Note: the PDK is modified. The flow below ran on ASAP7 with modified .lib files, in which the cells' delays, pin capacitances and power were randomly rescaled. The results are therefore not those of the original ASAP7. The other PDK files (.lef, .gds, wire RC) are unchanged.

$ cat config.mk
export PLATFORM = asap7
export DESIGN_NAME = bram_portb_sched
export DESIGN_NICKNAME = d
export VERILOG_FILES = /design/src/rtl/bram_pkg.sv /design/src/rtl/rr_arb2.sv /design/src/rtl/bram_portb_sched.sv
export SDC_FILE = /design/constraint.sdc
export NUM_CORES = 1
export LEC_CHECK = 0
export ABC_AREA = 1
export BUFFER_PORTS_ARGS = -buffer_cell BUFx2_ASAP7_75t_R
export CAP_MARGIN = 40
export CORE_UTILIZATION = 49
export CORNER = TC
export DETAILED_ROUTE_END_ITERATION = 16
export GPL_ROUTABILITY_DRIVEN = 1
export HOLD_SLACK_MARGIN = 2.0
export MAX_ROUTING_LAYER = M5
export PLACE_DENSITY = 0.83
export SKIP_LAST_GASP = 1
export SYNTH_ARGS = -nofsm -noshare
export SYNTH_HDL_FRONTEND = slang
export SYNTH_SLANG_ARGS = --single-unit
export TC_NLDM_LIB_FILES = /design/modified/asap7sc7p5t_AO_RVT_TT_nldm_211120.lib /design/modified/asap7sc7p5t_INVBUF_RVT_TT_nldm_220122.lib /design/modified/asap7sc7p5t_OA_RVT_TT_nldm_211120.lib /design/modified/asap7sc7p5t_SIMPLE_RVT_TT_nldm_211120.lib /design/modified/asap7sc7p5t_SEQ_RVT_TT_nldm_220123.lib
$ cat constraint.sdc
# times in ps, capacitances in fF
create_clock -name clk -period 572 [get_ports clk]
set_clock_uncertainty 10 [all_clocks]
set_input_delay 85.8 -clock clk [delete_from_list [all_inputs] [get_ports clk]]
set_output_delay 85.8 -clock clk [all_outputs]
set_load 2 [all_outputs]
$ cat src/rtl/bram_pkg.sv
// Shared state encoding and default widths for the BRAM port-B fill/arbitration scheduler.
package bram_pkg;

  typedef enum logic [1:0] {
    ST_INIT  = 2'd0,
    ST_RUN   = 2'd1,
    ST_DRAIN = 2'd2
  } state_e;

  localparam int DEF_ADDR_W = 11;
  localparam int DEF_DATA_W = 32;
  localparam int DEF_RD_LAT = 1;

endpackage

$ cat src/rtl/rr_arb2.sv
// Two-way round-robin arbiter: combinational one-hot grant, pointer moves on every grant.
module rr_arb2 (
  input  logic       clk,
  input  logic       rst,
  input  logic       en,
  input  logic [1:0] req,
  output logic [1:0] gnt
);

  // prio_q high means c1 wins a tie (c0 was granted most recently)
  logic prio_q, prio_d;

  always_comb begin
    gnt    = 2'b00;
    prio_d = prio_q;
    if (en) begin
      if (req[0] && (!req[1] || !prio_q)) begin
        gnt[0] = 1'b1;
      end else if (req[1]) begin
        gnt[1] = 1'b1;
      end
    end
    if (gnt[0]) begin
      prio_d = 1'b1;
    end else if (gnt[1]) begin
      prio_d = 1'b0;
    end
  end

  always_ff @(posedge clk) begin
    if (rst) begin
      prio_q <= 1'b0;
    end else begin
      prio_q <= prio_d;
    end
  end

endmodule

$ cat src/rtl/bram_portb_sched.sv
// BRAM port-B scheduler: fills the BRAM with INIT_BASE+addr, then arbitrates two clients onto port B.
module bram_portb_sched
  import bram_pkg::*;
#(
  parameter int                ADDR_W    = DEF_ADDR_W,
  parameter int                DATA_W    = DEF_DATA_W,
  parameter int                RD_LAT    = DEF_RD_LAT,
  parameter logic [DATA_W-1:0] INIT_BASE = '0
) (
  input  logic              clk,
  input  logic              rst,
  input  logic              reinit,
  output logic              init_done,
  input  logic              c0_req,
  input  logic              c0_we,
  input  logic [ADDR_W-1:0] c0_addr,
  input  logic [DATA_W-1:0] c0_wdata,
  output logic              c0_gnt,
  output logic              c0_rvalid,
  input  logic              c1_req,
  input  logic              c1_we,
  input  logic [ADDR_W-1:0] c1_addr,
  input  logic [DATA_W-1:0] c1_wdata,
  output logic              c1_gnt,
  output logic              c1_rvalid,
  output logic [DATA_W-1:0] rdata,
  output logic              portb_en,
  output logic              portb_we,
  output logic [ADDR_W-1:0] portb_addr,
  output logic [DATA_W-1:0] portb_din,
  input  logic [DATA_W-1:0] portb_dout
);

  localparam int FILL_W = ADDR_W + 1;

  state_e              state_q, state_d;
  logic [FILL_W-1:0]   fill_q, fill_d;
  logic                pb_en_q, pb_en_d;
  logic                pb_we_q, pb_we_d;
  logic [ADDR_W-1:0]   pb_addr_q, pb_addr_d;
  logic [DATA_W-1:0]   pb_din_q, pb_din_d;
  logic [RD_LAT:0]     rd_vld_q, rd_vld_d;
  logic [RD_LAT:0]     rd_id_q, rd_id_d;
  logic                arb_en;
  logic [1:0]          gnt;

  assign arb_en = !rst && (state_q == ST_RUN) && !reinit;

  rr_arb2 u_arb (
    .clk (clk),
    .rst (rst),
    .en  (arb_en),
    .req ({c1_req, c0_req}),
    .gnt (gnt)
  );

  always_comb begin
    state_d   = state_q;
    fill_d    = fill_q;
    pb_en_d   = 1'b0;
    pb_we_d   = 1'b0;
    pb_addr_d = pb_addr_q;
    pb_din_d  = pb_din_q;
    rd_vld_d  = {rd_vld_q[RD_LAT-1:0], 1'b0};
    rd_id_d   = {rd_id_q[RD_LAT-1:0], 1'b0};
    unique case (state_q)
      ST_INIT: begin
        // The extra counter bit marks "last word already on port B", so RUN starts one cycle later
        if (!fill_q[ADDR_W]) begin
          pb_en_d   = 1'b1;
          pb_we_d   = 1'b1;
          pb_addr_d = fill_q[ADDR_W-1:0];
          pb_din_d  = INIT_BASE + DATA_W'(fill_q[ADDR_W-1:0]);
          fill_d    = fill_q + FILL_W'(1);
        end else begin
          state_d = ST_RUN;
        end
      end
      ST_RUN: begin
        if (reinit) begin
          state_d = ST_DRAIN;
          fill_d  = '0;
        end else if (gnt != 2'b00) begin
          pb_en_d     = 1'b1;
          pb_we_d     = gnt[1] ? c1_we    : c0_we;
          pb_addr_d   = gnt[1] ? c1_addr  : c0_addr;
          pb_din_d    = gnt[1] ? c1_wdata : c0_wdata;
          rd_vld_d[0] = !pb_we_d;
          rd_id_d[0]  = gnt[1];
        end
      end
      ST_DRAIN: begin
        if (rd_vld_q == '0) begin
          state_d = ST_INIT;
        end
      end
      default: state_d = ST_INIT;
    endcase
  end

  // Control state: reset
  always_ff @(posedge clk) begin
    if (rst) begin
      state_q  <= ST_INIT;
      fill_q   <= '0;
      pb_en_q  <= 1'b0;
      pb_we_q  <= 1'b0;
      rd_vld_q <= '0;
    end else begin
      state_q  <= state_d;
      fill_q   <= fill_d;
      pb_en_q  <= pb_en_d;
      pb_we_q  <= pb_we_d;
      rd_vld_q <= rd_vld_d;
    end
  end

  // Data state: qualified by the control flops above, never reset
  always_ff @(posedge clk) begin
    pb_addr_q <= pb_addr_d;
    pb_din_q  <= pb_din_d;
    rd_id_q   <= rd_id_d;
  end

  // Every output is forced low combinationally while rst is high
  assign init_done  = !rst && (state_q == ST_RUN);
  assign c0_gnt     = gnt[0];
  assign c1_gnt     = gnt[1];
  assign c0_rvalid  = !rst && rd_vld_q[RD_LAT] && !rd_id_q[RD_LAT];
  assign c1_rvalid  = !rst && rd_vld_q[RD_LAT] &&  rd_id_q[RD_LAT];
  assign rdata      = (c0_rvalid || c1_rvalid) ? portb_dout : '0;
  assign portb_en   = !rst && pb_en_q;
  assign portb_we   = !rst && pb_we_q;
  assign portb_addr = rst ? '0 : pb_addr_q;
  assign portb_din  = rst ? '0 : pb_din_q;

endmodule

$ cat asap7_excerpts/config.mk
# Excerpt of asap7/config.mk
# A value set with ?= is a default, which the design's own settings replace.
export DONT_USE_CELLS          = *x1p*_ASAP7* *xp*_ASAP7*
export DONT_USE_CELLS          += SDF* ICG*
export IO_PLACER_H             ?= M4
export IO_PLACER_V             ?= M5
export PLACE_DENSITY ?= 0.60
export MIN_ROUTING_LAYER       ?= M2
export MIN_CLK_ROUTING_LAYER   ?= M4
export MAX_ROUTING_LAYER       ?= M7
$ cat asap7_excerpts/tech.lef
# Excerpt of asap7/lef/asap7_tech_1x_201209.lef
LAYER M1
  TYPE ROUTING ;
  DIRECTION VERTICAL ;
  PITCH 0.036 ;
  WIDTH 0.018 ;
END M1
LAYER M2
  TYPE ROUTING ;
  DIRECTION HORIZONTAL ;
  WIDTH 0.018 ;
  PITCH 0.045 0.036 ;
END M2
LAYER M3
  TYPE ROUTING ;
  DIRECTION VERTICAL ;
  PITCH 0.036 ;
  WIDTH 0.018 ;
END M3
LAYER M4
  TYPE ROUTING ;
  DIRECTION HORIZONTAL ;
  PITCH 0.048 ;
  WIDTH 0.024 ;
END M4
LAYER M5
  TYPE ROUTING ;
  DIRECTION VERTICAL ;
  PITCH 0.048 ;
  WIDTH 0.024 ;
END M5
LAYER M6
  TYPE ROUTING ;
  DIRECTION HORIZONTAL ;
  PITCH 0.064 ;
  WIDTH 0.032 ;
END M6
LAYER M7
  TYPE ROUTING ;
  DIRECTION VERTICAL ;
  PITCH 0.064 ;
  WIDTH 0.032 ;
  TYPE ROUTING ;
  DIRECTION VERTICAL ;
END M7
# Excerpt of asap7/lef/asap7sc7p5t_28_R_1x_220121a.lef
SITE asap7sc7p5t
  CLASS CORE ;
  SIZE 0.054 BY 0.270 ;
END asap7sc7p5t
$ cat asap7_excerpts/setRC.tcl
# Excerpt of asap7/setRC.tcl
# Resistance in kohm and capacitance in fF, per um of wire. Final timing uses extracted values instead.
set_layer_rc -layer M2 -resistance 4.62311E-02 -capacitance 1.84542E-01
set_layer_rc -layer M3 -resistance 3.63251E-02 -capacitance 1.53955E-01
set_layer_rc -layer M4 -resistance 2.03083E-02 -capacitance 1.89434E-01
set_layer_rc -layer M5 -resistance 1.93005E-02 -capacitance 1.71593E-01
set_layer_rc -layer M6 -resistance 1.18619E-02 -capacitance 1.76146E-01
set_layer_rc -layer M7 -resistance 1.25311E-02 -capacitance 1.47030E-01
set_wire_rc -signal -resistance 3.23151E-02 -capacitance 1.73323E-01
set_wire_rc -clock -resistance 5.13971E-02 -capacitance 1.44549E-01
$ cat asap7_excerpts/modified/cells.lib
/* Modified .lib (not the original ASAP7 values) */
/* An excerpt, not the whole library; the values are the modified ones that the flow read. Cells:
   for some kinds of gate, the type with the most instances after synthesis. It also covers part of
   the worst setup path after synthesis. Delay tables are given for some arcs of that path, cut to
   the rows and columns near its slews and loads. Where several tables fit an arc's edges, the
   slowest sets its delay; tables that set no delay on this path are left out. Further tables are
   examples, with their first few index points only. Units and nominal conditions, the same in each
   file, are given once. Other cells, attributes and tables are omitted. */
/* /design/modified/asap7sc7p5t_AO_RVT_TT_nldm_211120.lib (modified) */
library (asap7sc7p5t_AO_RVT_TT_nldm_211120) {
  delay_model : table_lookup;
  capacitive_load_unit (1,ff);
  leakage_power_unit : "1pW";
  time_unit : "1ps";
  voltage_unit : "1V";
  nom_voltage : 0.7;
  lu_table_template (delay_template_7x7_x1) {
    variable_1 : input_net_transition;
    variable_2 : total_output_net_capacitance;
  }
  cell (AO21x1_ASAP7_75t_R) {
    area : 0.08748;
    leakage_power () {
      value : 95.8531;
    }
    pin (Y) {
      direction : output;
      function : "(A1 * A2) + (B)";
      timing () {
        related_pin : "A1";
        timing_sense : positive_unate;
        timing_type : combinational;
        cell_rise (delay_template_7x7_x1) {
          index_1 ("5, 10, 20");
          index_2 ("0.72, 1.44");
          values ( \
            "25.0745, 29.9959", \
            "26.7406, 31.6597", \
            "29.801, 34.7253" \
          );
        }
      }
    }
    pin (A1) {
      direction : input;
      capacitance : 0.533784;
    }
    pin (A2) {
      direction : input;
      capacitance : 0.547219;
    }
    pin (B) {
      direction : input;
      capacitance : 0.547908;
    }
  }
}
/* /design/modified/asap7sc7p5t_INVBUF_RVT_TT_nldm_220122.lib (modified) */
library (asap7sc7p5t_INVBUF_RVT_TT_nldm_211120) {
  lu_table_template (delay_template_7x7_x1) {
    variable_1 : input_net_transition;
    variable_2 : total_output_net_capacitance;
  }
  cell (BUFx2_ASAP7_75t_R) {
    area : 0.0729;
    leakage_power () {
      value : 137.79;
    }
    pin (Y) {
      direction : output;
      function : "A";
      timing () {
        related_pin : "A";
        timing_sense : positive_unate;
        timing_type : combinational;
        cell_fall (delay_template_7x7_x1) {
          index_1 ("5, 10, 20");
          index_2 ("1.44, 2.88");
          values ( \
            "29.3657, 34.2131", \
            "32.0453, 36.9273", \
            "37.8965, 42.6424" \
          );
        }
      }
    }
    pin (A) {
      direction : input;
      capacitance : 0.406052;
    }
  }
  cell (INVx1_ASAP7_75t_R) {
    area : 0.04374;
    leakage_power () {
      value : 36.3227;
    }
    pin (Y) {
      direction : output;
      function : "!A";
      timing () {
        related_pin : "A";
        timing_sense : negative_unate;
        timing_type : combinational;
        cell_rise (delay_template_7x7_x1) {
          index_1 ("10, 20, 40, 80");
          index_2 ("1.44, 2.88, 5.76, 11.52");
          values ( \
            "17.3077, 25.7962, 42.8196, 76.6478", \
            "22.7502, 31.5353, 48.3617, 82.0123", \
            "30.8409, 42.0718, 59.5432, 93.1444", \
            "41.9037, 57.7236, 80.9362, 116.15" \
          );
        }
      }
    }
    pin (A) {
      direction : input;
      capacitance : 0.409152;
    }
  }
}
/* /design/modified/asap7sc7p5t_OA_RVT_TT_nldm_211120.lib (modified) */
library (asap7sc7p5t_OA_RVT_TT_nldm_211120) {
  lu_table_template (delay_template_7x7_x1) {
    variable_1 : input_net_transition;
    variable_2 : total_output_net_capacitance;
  }
  power_lut_template (power_template_7x7_x1) {
    variable_1 : input_transition_time;
    variable_2 : total_output_net_capacitance;
  }
  cell (OA21x2_ASAP7_75t_R) {
    area : 0.10206;
    pin (Y) {
      direction : output;
      function : "(A1 * B) + (A2 * B)";
      timing () {
        related_pin : "B";
        timing_sense : positive_unate;
        timing_type : combinational;
        when : "(A1 * !A2)";
        cell_rise (delay_template_7x7_x1) {
          index_1 ("20, 40, 80");
          index_2 ("1.44, 2.88, 5.76");
          values ( \
            "38.6056, 44.2208, 53.9844", \
            "44.8217, 50.5051, 60.3542", \
            "54.1508, 59.989, 69.9485" \
          );
        }
      }
    }
    pin (A1) {
      direction : input;
      capacitance : 0.360545;
    }
    pin (A2) {
      direction : input;
      capacitance : 0.380179;
    }
    pin (B) {
      direction : input;
      capacitance : 0.372225;
    }
  }
  cell (OAI21x1_ASAP7_75t_R) {
    area : 0.11664;
    leakage_power () {
      value : 131.68;
    }
    pin (Y) {
      direction : output;
      function : "(!A1 * !A2) + (!B)";
      internal_power () {
        related_pin : "B";
        when : "(!A1 * A2)";
        rise_power (power_template_7x7_x1) {
          index_1 ("5, 10, 20");
          index_2 ("0.72, 1.44, 2.88");
          values ( \
            "0.384218, 0.388345, 0.394976", \
            "0.373027, 0.3805, 0.383217", \
            "0.368163, 0.370347, 0.378964" \
          );
        }
      }
    }
    pin (A1) {
      direction : input;
      capacitance : 0.72306;
    }
    pin (A2) {
      direction : input;
      capacitance : 0.619123;
    }
    pin (B) {
      direction : input;
      capacitance : 0.812949;
    }
  }
}
/* /design/modified/asap7sc7p5t_SIMPLE_RVT_TT_nldm_211120.lib (modified) */
library (asap7sc7p5t_SIMPLE_RVT_TT_nldm_211120) {
  lu_table_template (delay_template_7x7_x1) {
    variable_1 : input_net_transition;
    variable_2 : total_output_net_capacitance;
  }
  power_lut_template (power_template_7x7_x1) {
    variable_1 : input_transition_time;
    variable_2 : total_output_net_capacitance;
  }
  cell (AND3x1_ASAP7_75t_R) {
    area : 0.08748;
    leakage_power () {
      value : 84.6384;
    }
    pin (Y) {
      direction : output;
      function : "(A * B * C)";
    }
    pin (A) {
      direction : input;
      capacitance : 0.548472;
    }
    pin (B) {
      direction : input;
      capacitance : 0.514304;
    }
    pin (C) {
      direction : input;
      capacitance : 0.51363;
    }
  }
  cell (AND3x4_ASAP7_75t_R) {
    area : 0.20412;
    pin (Y) {
      direction : output;
      function : "(A * B * C)";
      timing () {
        related_pin : "B";
        timing_sense : positive_unate;
        timing_type : combinational;
        cell_rise (delay_template_7x7_x1) {
          index_1 ("40, 80");
          index_2 ("2.88, 5.76, 11.52");
          values ( \
            "56.0733, 62.7548, 74.0014", \
            "66.7084, 73.5902, 84.9746" \
          );
        }
      }
    }
    pin (A) {
      direction : input;
      capacitance : 0.925267;
    }
    pin (B) {
      direction : input;
      capacitance : 0.886144;
    }
    pin (C) {
      direction : input;
      capacitance : 0.915856;
    }
  }
  cell (NAND2x1_ASAP7_75t_R) {
    area : 0.08748;
    leakage_power () {
      value : 74.8131;
    }
    pin (Y) {
      direction : output;
      function : "(!A) + (!B)";
      timing () {
        related_pin : "A";
        timing_sense : negative_unate;
        timing_type : combinational;
        cell_rise (delay_template_7x7_x1) {
          index_1 ("5, 10, 20");
          index_2 ("0.72, 1.44");
          values ( \
            "18.2637, 23.4807", \
            "21.2828, 26.671", \
            "27.7212, 33.0079" \
          );
        }
      }
    }
    pin (A) {
      direction : input;
      capacitance : 0.831754;
    }
    pin (B) {
      direction : input;
      capacitance : 0.831878;
    }
  }
  cell (NOR2x1_ASAP7_75t_R) {
    area : 0.08748;
    leakage_power () {
      value : 61.5471;
    }
    pin (Y) {
      direction : output;
      function : "(!A * !B)";
      internal_power () {
        related_pin : "B";
        rise_power (power_template_7x7_x1) {
          index_1 ("5, 10");
          index_2 ("0.72, 1.44");
          values ( \
            "0.312471, 0.318595", \
            "0.302565, 0.311987" \
          );
        }
      }
    }
    pin (A) {
      direction : input;
      capacitance : 0.981333;
    }
    pin (B) {
      direction : input;
      capacitance : 0.996836;
    }
  }
  cell (NOR2x2_ASAP7_75t_R) {
    area : 0.1458;
    pin (Y) {
      direction : output;
      function : "(!A * !B)";
      timing () {
        related_pin : "B";
        timing_sense : negative_unate;
        timing_type : combinational;
        cell_fall (delay_template_7x7_x1) {
          index_1 ("20, 40");
          index_2 ("2.88, 5.76");
          values ( \
            "25.257, 33.8281", \
            "33.3631, 44.5193" \
          );
        }
      }
    }
    pin (A) {
      direction : input;
      capacitance : 1.89217;
    }
    pin (B) {
      direction : input;
      capacitance : 2.00981;
    }
  }
  cell (OR3x1_ASAP7_75t_R) {
    area : 0.08748;
    leakage_power () {
      value : 60.2598;
    }
    pin (Y) {
      direction : output;
      function : "(A) + (B) + (C)";
      timing () {
        related_pin : "A";
        timing_sense : positive_unate;
        timing_type : combinational;
        cell_rise (delay_template_7x7_x1) {
          index_1 ("5, 10");
          index_2 ("0.72, 1.44, 2.88");
          values ( \
            "20.2231, 24.8748, 33.7147", \
            "22.7702, 27.413, 36.2669" \
          );
        }
      }
    }
    pin (A) {
      direction : input;
      capacitance : 0.508698;
    }
    pin (B) {
      direction : input;
      capacitance : 0.475633;
    }
    pin (C) {
      direction : input;
      capacitance : 0.475879;
    }
  }
  cell (XNOR2x2_ASAP7_75t_R) {
    area : 0.16038;
    leakage_power () {
      value : 156.114;
    }
    pin (Y) {
      direction : output;
      function : "(A * B) + (!A * !B)";
      timing () {
        related_pin : "A";
        timing_sense : positive_unate;
        timing_type : combinational;
        when : "B";
        cell_rise (delay_template_7x7_x1) {
          index_1 ("5, 10, 20");
          index_2 ("1.44, 2.88, 5.76");
          values ( \
            "22.3441, 26.115, 32.5908", \
            "23.5222, 27.2926, 33.7697", \
            "25.8161, 29.574, 36.027" \
          );
        }
      }
    }
    pin (A) {
      direction : input;
      capacitance : 0.671132;
    }
    pin (B) {
      direction : input;
      capacitance : 0.64884;
    }
  }
}
/* /design/modified/asap7sc7p5t_SEQ_RVT_TT_nldm_220123.lib (modified) */
library (asap7sc7p5t_SEQ_RVT_TT_nldm_220123) {
  lu_table_template (delay_template_7x7) {
    variable_1 : input_net_transition;
    variable_2 : total_output_net_capacitance;
  }
  power_lut_template (passive_power_template_7x1) {
    variable_1 : input_transition_time;
  }
  cell (DFFHQNx1_ASAP7_75t_R) {
    area : 0.2916;
    leakage_power () {
      value : 186.087;
    }
    pin (QN) {
      direction : output;
      function : "IQN";
      timing () {
        related_pin : "CLK";
        timing_sense : non_unate;
        timing_type : rising_edge;
        cell_rise (delay_template_7x7) {
          index_1 ("5, 10");
          index_2 ("0.72, 1.44, 2.88");
          values ( \
            "55.325, 61.075, 70.44", \
            "57.3613, 63.1178, 72.4848" \
          );
        }
      }
    }
    pin (CLK) {
      direction : input;
      capacitance : 0.474736;
      internal_power () {
        when : "(!D * !QN)";
        fall_power (passive_power_template_7x1) {
          index_1 ("5, 10");
          values ( \
            "0.958308, 0.952576" \
          );
        }
      }
    }
    pin (D) {
      direction : input;
      capacitance : 0.558822;
    }
    ff (IQN,IQNN) {
      clocked_on : "CLK";
      next_state : "!D";
    }
  }
}
# results with the modified .lib
* Word level (Yosys, flattened, before mapping)
Index checks and enable logic that the tools add are counted.
** Operators by class
- $add $sub $neg :: 1
- Equal/unequal tests :: 8
- Muxes and demuxes :: 34
- Bitwise gates (word level) :: 2
- Reduce and logical (&&, ||, !) cells :: 26
** Operator list (number)
- 2-to-1 mux 32 bit :: 6
- case mux 32 bit (2 select lines) :: 1
- 2-to-1 mux 11 bit :: 5
- 2-to-1 mux 12 bit :: 2
- case mux 12 bit (2 select lines) :: 1
- case mux 11 bit (2 select lines) :: 1
- adder 12 x 1 -> 12 bit (second input constant) :: 1
- 2-to-1 mux 1 bit :: 11
- inequality test 2 bit (second input constant) :: 5
- logical AND 1 bit :: 8
- 2-to-1 mux 2 bit :: 4
- zero test 1 bit :: 6
- case mux 2 bit (3 select lines) :: 1
- AND reduction 3 bit :: 2
- zero test 2 bit :: 2
- case mux 1 bit (2 select lines) :: 2
- AND reduction 4 bit :: 1
- nonzero test 2 bit :: 2
- OR reduction 4 bit :: 1
- OR reduction 3 bit :: 1
- == test 2 x 1 -> 1 bit (second input constant) :: 1
- == test 2 bit (second input constant) :: 1
- logical OR 1 bit :: 2
- inequality test 2 x 1 -> 1 bit (second input constant) :: 1
- other kinds (2) :: 3
** Storage, ports and cells
- Bits in registers :: 64
- Input port bits :: 125
- Output and inout port bits :: 82
- Word-level logic and storage cells :: 83

* Logic depth before layout (Yosys ltp)
- Depth after elaboration :: 9
- Gate-level depth with buffers :: 9
- Gate-level depth less buffers :: 9

* Cells and area by module
From an unflattened synthesis, not the netlist that was laid out.
** Unflattened totals
- Cell total of the unflattened synthesis :: 512
- Area, all modules :: 61.017 um^2
** Modules (own cells, without submodules)
- bram_portb_sched :: times used 1, cells each 499, area an instance 59.778 um^2, sequential area each 18.371 um^2
- rr_arb2 :: times used 1, cells each 13, area an instance 1.239 um^2, sequential area each 0.292 um^2

* Least setup slack after synthesis
Ideal clock, no wire load.
- Kind :: input port to flip-flop
- Start point :: input port rst
- End point :: register pb_din_q[12]
- Library setup time :: 10.0 ps
- Arrival :: 429.4 ps
- Required time :: 552.0 ps
- Path slack :: 122.6 ps
- Stages :: 9
- Buffers on the path :: 3
- Cells stage by stage :: BUFx2 > INVx1 > AND3x4 > OA21x2 > BUFx4f > NOR2x2 > INVx1 > BUFx4f > OAI22x1
** Between the ends
- Longest elaborated chain between the ends :: 8
- Elaborated cells between the ends (all ways) :: 11
- Those cells by class :: eq/ne: 1; mux: 5; reduce/logical: 5
** Ends and longest elaborated chain
- from (decl) :: line bram_portb_sched.sv:11 : input logic rst,
- zero test 1 bit * :: line bram_portb_sched.sv:47 : assign arb_en = !rst && (state_q == ST_RUN) && !reinit;
- logical AND 1 bit * (2 in a row) :: line bram_portb_sched.sv:47
- 2-to-1 mux 2 bit * :: line rr_arb2.sv:16 : if (en) begin
- 2-to-1 mux 32 bit :: line bram_portb_sched.sv:87 : pb_din_d = gnt[1] ? c1_wdata : c0_wdata;
- 2-to-1 mux 32 bit :: line bram_portb_sched.sv:83 : end else if (gnt != 2'b00) begin
- 2-to-1 mux 32 bit :: line bram_portb_sched.sv:80 : if (reinit) begin
- case mux 32 bit (2 select lines) :: line bram_portb_sched.sv:66 : unique case (state_q)
- to (signal assigned) :: line bram_portb_sched.sv:121 : pb_din_q <= pb_din_d;
- to (decl) :: line bram_portb_sched.sv:41 : logic [DATA_W-1:0] pb_din_q, pb_din_d;
Mark *: on every way between the ends. The rest lies on a longest branch, timed or not. The select of a mux whose other input is x is not followed.
A chain may end at the register's enable or synchronous reset.

* Worst setup path in the final report
- Start point :: register state_q[1]
- End point :: output port init_done
** Between the ends
- Longest elaborated chain between the ends :: 2
** Ends and longest elaborated chain
- from (decl) :: line bram_portb_sched.sv:36 : state_e state_q, state_d;
- from (signal assigned) :: line bram_portb_sched.sv:110 : state_q <= state_d;
- == test 2 x 1 -> 1 bit :: line bram_portb_sched.sv:126 : assign init_done = !rst && (state_q == ST_RUN);
- logical AND 1 bit :: line bram_portb_sched.sv:126
- to (decl) :: line bram_portb_sched.sv:13 : output logic init_done,
No other way between the ends.

* Cells and area after synthesis, for the excerpt's cell types
** Instances and area
- NOR2x1 :: number 89, area of all instances 7.786 um^2
- DFFHQNx1 :: number 64, area of all instances 18.662 um^2
- OAI21x1 :: number 45, area of all instances 5.249 um^2
- INVx1 :: number 44, area of all instances 1.925 um^2
- AND3x1 :: number 41, area of all instances 3.587 um^2
- BUFx2 :: number 36, area of all instances 2.624 um^2
- AO21x1 :: number 30, area of all instances 2.624 um^2
- NOR2x2 :: number 12, area of all instances 1.750 um^2
- OA21x2 :: number 6, area of all instances 0.612 um^2
- NAND2x1 :: number 6, area of all instances 0.525 um^2
- OR3x1 :: number 5, area of all instances 0.437 um^2
- AND3x4 :: number 1, area of all instances 0.204 um^2
- XNOR2x2 :: number 1, area of all instances 0.160 um^2
- types not in the excerpt (14) :: number 90, area of all instances 10.818 um^2
- total :: number 470, area of all instances 56.964 um^2

* Cell delays on the worst setup path before layout
Ideal clock, no wire load.
** Start of the path
- Kind :: input port to flip-flop
- Input arrival :: 85.8 ps
** Arcs
- BUFx2 :: arc A to Y, edges fall to fall, slew at the input 0.0 ps, load capacitance 2.61 fF, arc delay 30.6 ps
- INVx1 :: arc A to Y, edges fall to rise, slew at the input 21.4 ps, load capacitance 3.11 fF, arc delay 33.6 ps
- AND3x4 :: arc B to Y, edges rise to rise, slew at the input 46.7 ps, load capacitance 3.98 fF, arc delay 60.4 ps
- OA21x2 :: arc B to Y, edges rise to rise, slew at the input 28.5 ps, load capacitance 0.76 fF, arc delay 38.6 ps
- BUFx4f :: arc A to Y, edges rise to rise, slew at the input 14.8 ps, load capacitance 5.06 fF, arc delay 35.4 ps
- NOR2x2 :: arc B to Y, edges rise to fall, slew at the input 24.3 ps, load capacitance 3.18 fF, arc delay 28.0 ps
- INVx1 :: arc A to Y, edges fall to rise, slew at the input 52.9 ps, load capacitance 2.21 fF, arc delay 41.2 ps
- BUFx4f :: arc A to Y, edges rise to rise, slew at the input 48.2 ps, load capacitance 6.85 fF, arc delay 51.8 ps
- OAI22x1 :: arc A1 to Y, edges rise to fall, slew at the input 31.8 ps, load capacitance 0.56 fF, arc delay 24.1 ps
** End of the path
- Arrival :: 429.4 ps
- Required time :: 552.0 ps
- Path slack :: 122.6 ps

# results with the modified .lib
==> reports/qor.yml <==
status: "finished clean"
yosysWarnings: 1
fin_nets: 784
cap_violations: 0
fillers: 632
slew_viol_final: 0
drt-initial-drc-count: 106
synth-main-ff-cell: "DFFHQNx1"
pin_count: 207
cts_setup_buffers: 0
async_flop_share_pct: 0
rows: 39
cts-root-buf: "BUFx4"
place_area_sq_um: 72.9
avgSynthCellArea_sq_um: 0.121
syn_nets: 595
dpl.hpwl_microns: 1110
gp_congestion: 0.608
min-delay-start: "c1_wdata[31]"
yosys-top-cells-area: "DFFHQNx1 33%, NOR2x1 14%, OAI21x1 9.2%"
numCtsBuffers: 9
max_freq_mhz: 1970
fin_crit_sh_pct: 88.9
ys_ff_latch: 64
wirelength_microns: 1410
cp.required_ps: 476
clkTransAtPathRegs_ps: 33
power_density_nw_per_um2: 4760
dieArea_sq_um: 163
grt_pass1_wl_microns: 2220
timing.final.hold_violations: 0
ys_seq_area_share_pct: 32.8
die_w_microns: 12.8
whs_ps: 13.2
drc_errors: 0
avgViaCountPerCell: 6.53
cts_tree: "done"
fin_util_pct: 66.0
crit-reg2reg-launch: "state_q[1]"
cp_slowest_cell: "DFFHQNx1"
grt_max_degree: 70
start_util_pct: 50.3
first_pass_iters: 4
syn2layout_area_growth_pct: 31.1
crit_path_end_kind: "output port"
leakagePower_nw: 64.7
worst_pin_slew_ps: 175
finalSetupTns_ps: 0
synth_top_area_share_pct: 32.8
ir_drop_uv: 2740
wl_per_cell_microns: 1.90
grt_pass1_vias: 4878
dr_wl_m4_microns: 175
yosys.cell_count.top_type: "NOR2x1"
hold_buffers: 0
htreeDepth: 3
startpoint: "state_q[1]"
cts_sinks: 64
multiInputGateArea_sq_um: 32.9
synth.cell_area_sq_um: 57.0
worstHoldPathType: "input pin to flip-flop"
rsz0062_at_grt: "no"
io_buffers: 206
regArea_sq_um: 18.7
wl_m2_microns: 485
grt_overflow: 0
worstPathCellList: "INVx2, NOR2x2, BUFx6f, AND2x2, BUFx2"
synth_top_area_cell: "DFFHQNx1"
post_cts_resized: 0
die_h_microns: 12.8
synth_cells: 470
synth_cell_types: 27
grt_usage_pct: 13.4
fin_crit_ps: 508
path_class: "flip-flop to output port"
wl_m3_microns: 652
ant_nets: 0
core_sq_um: 113
synth_common_cells: "89 x NOR2x1, 64 x DFFHQNx1, 45 x OAI21x1"
cpPeakStageDelay_ps: 80
stdcell_area_sq_um: 74.7
drive_gt1_share_pct: 40.4
clk_latency_ps: 100
setup_viol: 0
clock_path_buffers: 2
antennaDiodeCount: 0
crit_fanout: 34
slew_headroom_pct: 45.2
cp-start-kind: "flip-flop"
crit_arrival_ps: 413
via_count: 4836
## registers in the layout, indices dropped and copies added, names as in the netlist
register      cells
state_q           2
pb_en_q           1
rd_id_q           2
pb_we_q           1
pb_addr_q        11
pb_din_q         32
u_arb.prio_q      1
fill_q           12
rd_vld_q          2
## cells in the final DEF (no fill, tap or decap), types with 2 or more instances in the layout
cell	count
BUFx4	9
AO21x1	30
OAI22x1	21
BUFx6f	13
AND4x1	22
OR3x1	5
BUFx3	3
AO32x1	2
BUFx2	205
OA211x2	2
OA21x2	6
AOI21x1	25
INVx1	42
NAND3x1	2
NOR2x1	89
INVx2	4
OAI21x1	45
AND2x2	6
DFFHQNx1	64
NOR2x2	12
NAND2x1	6
AND3x1	41
## where the power goes
| part | switching (mW) | total [mW] | internal (mW) |
|---|---|---|---|
| logic | 0.0128 | 0.0333 | 0.0204 |
| registers | 0.00135 | 0.223 | 0.222 |
| clock network | 0.0462 | 0.0994 | 0.0532 |
| total | 0.0603 | 0.356 | 0.295 |
## worst max-delay path: cells and delay by family, from the launching register on
family	cells	cell delay (ps)
and+or+nand+nor	2	96
buffers and inverters	3	137
DFF	1	80
## layout make-up
| cell class | instances | share of cell area (%) |
|---|---|---|
| multi-input combinational | 319 | 44.1 |
| sequential | 64 | 25.0 |
| timing repair buffer | 219 | 22.7 |
| tap | 78 | 3.05 |
| inverter | 46 | 2.77 |
| clock buffer | 12 | 1.74 |
| clock inverter | 3 | 0.683 |
## through the flow
stage                     total power [mW]  setup WS [ps]  instances
after global routing                 0.363           43.8        741
after floorplan                      0.247            123        470
after detailed placement             0.266           89.3        726
after CTS                            0.357           56.0        741
after global placement               0.266            100        726
final                                0.356           63.6        741
## logic make-up after synthesis
kind of cell / share of synthesized area [%]
AND/OR/NAND/NOR: 31.0
AO/OA/AOI/OAI: 26.2
buffers and inverters: 9.42
flip-flops: 32.8
XOR/XNOR: 0.563
## final timing paths
path | endpoint | slack, ps | cells after the start
worst min register to register | rd_id_q[1] | 41 | 1
worst min-delay path | pb_din_q[31] | 13 | 3
worst max-delay path | init_done | 64 | 5
worst max register to register | pb_addr_q[3] | 100 | 8
## metal layers
layer  vias to the layer above  GRT usage [%]  part of all wire [%]
M1                        1955              -                     -
M2                        2410           20.8                    35
M3                         340           19.8                    46
M4                         131           6.44                    12
M5                           0           3.91                   6.5
M6                           0              -                     0
M7                           -              -                     0
Note: power is estimated with default switching activity, not from simulation.
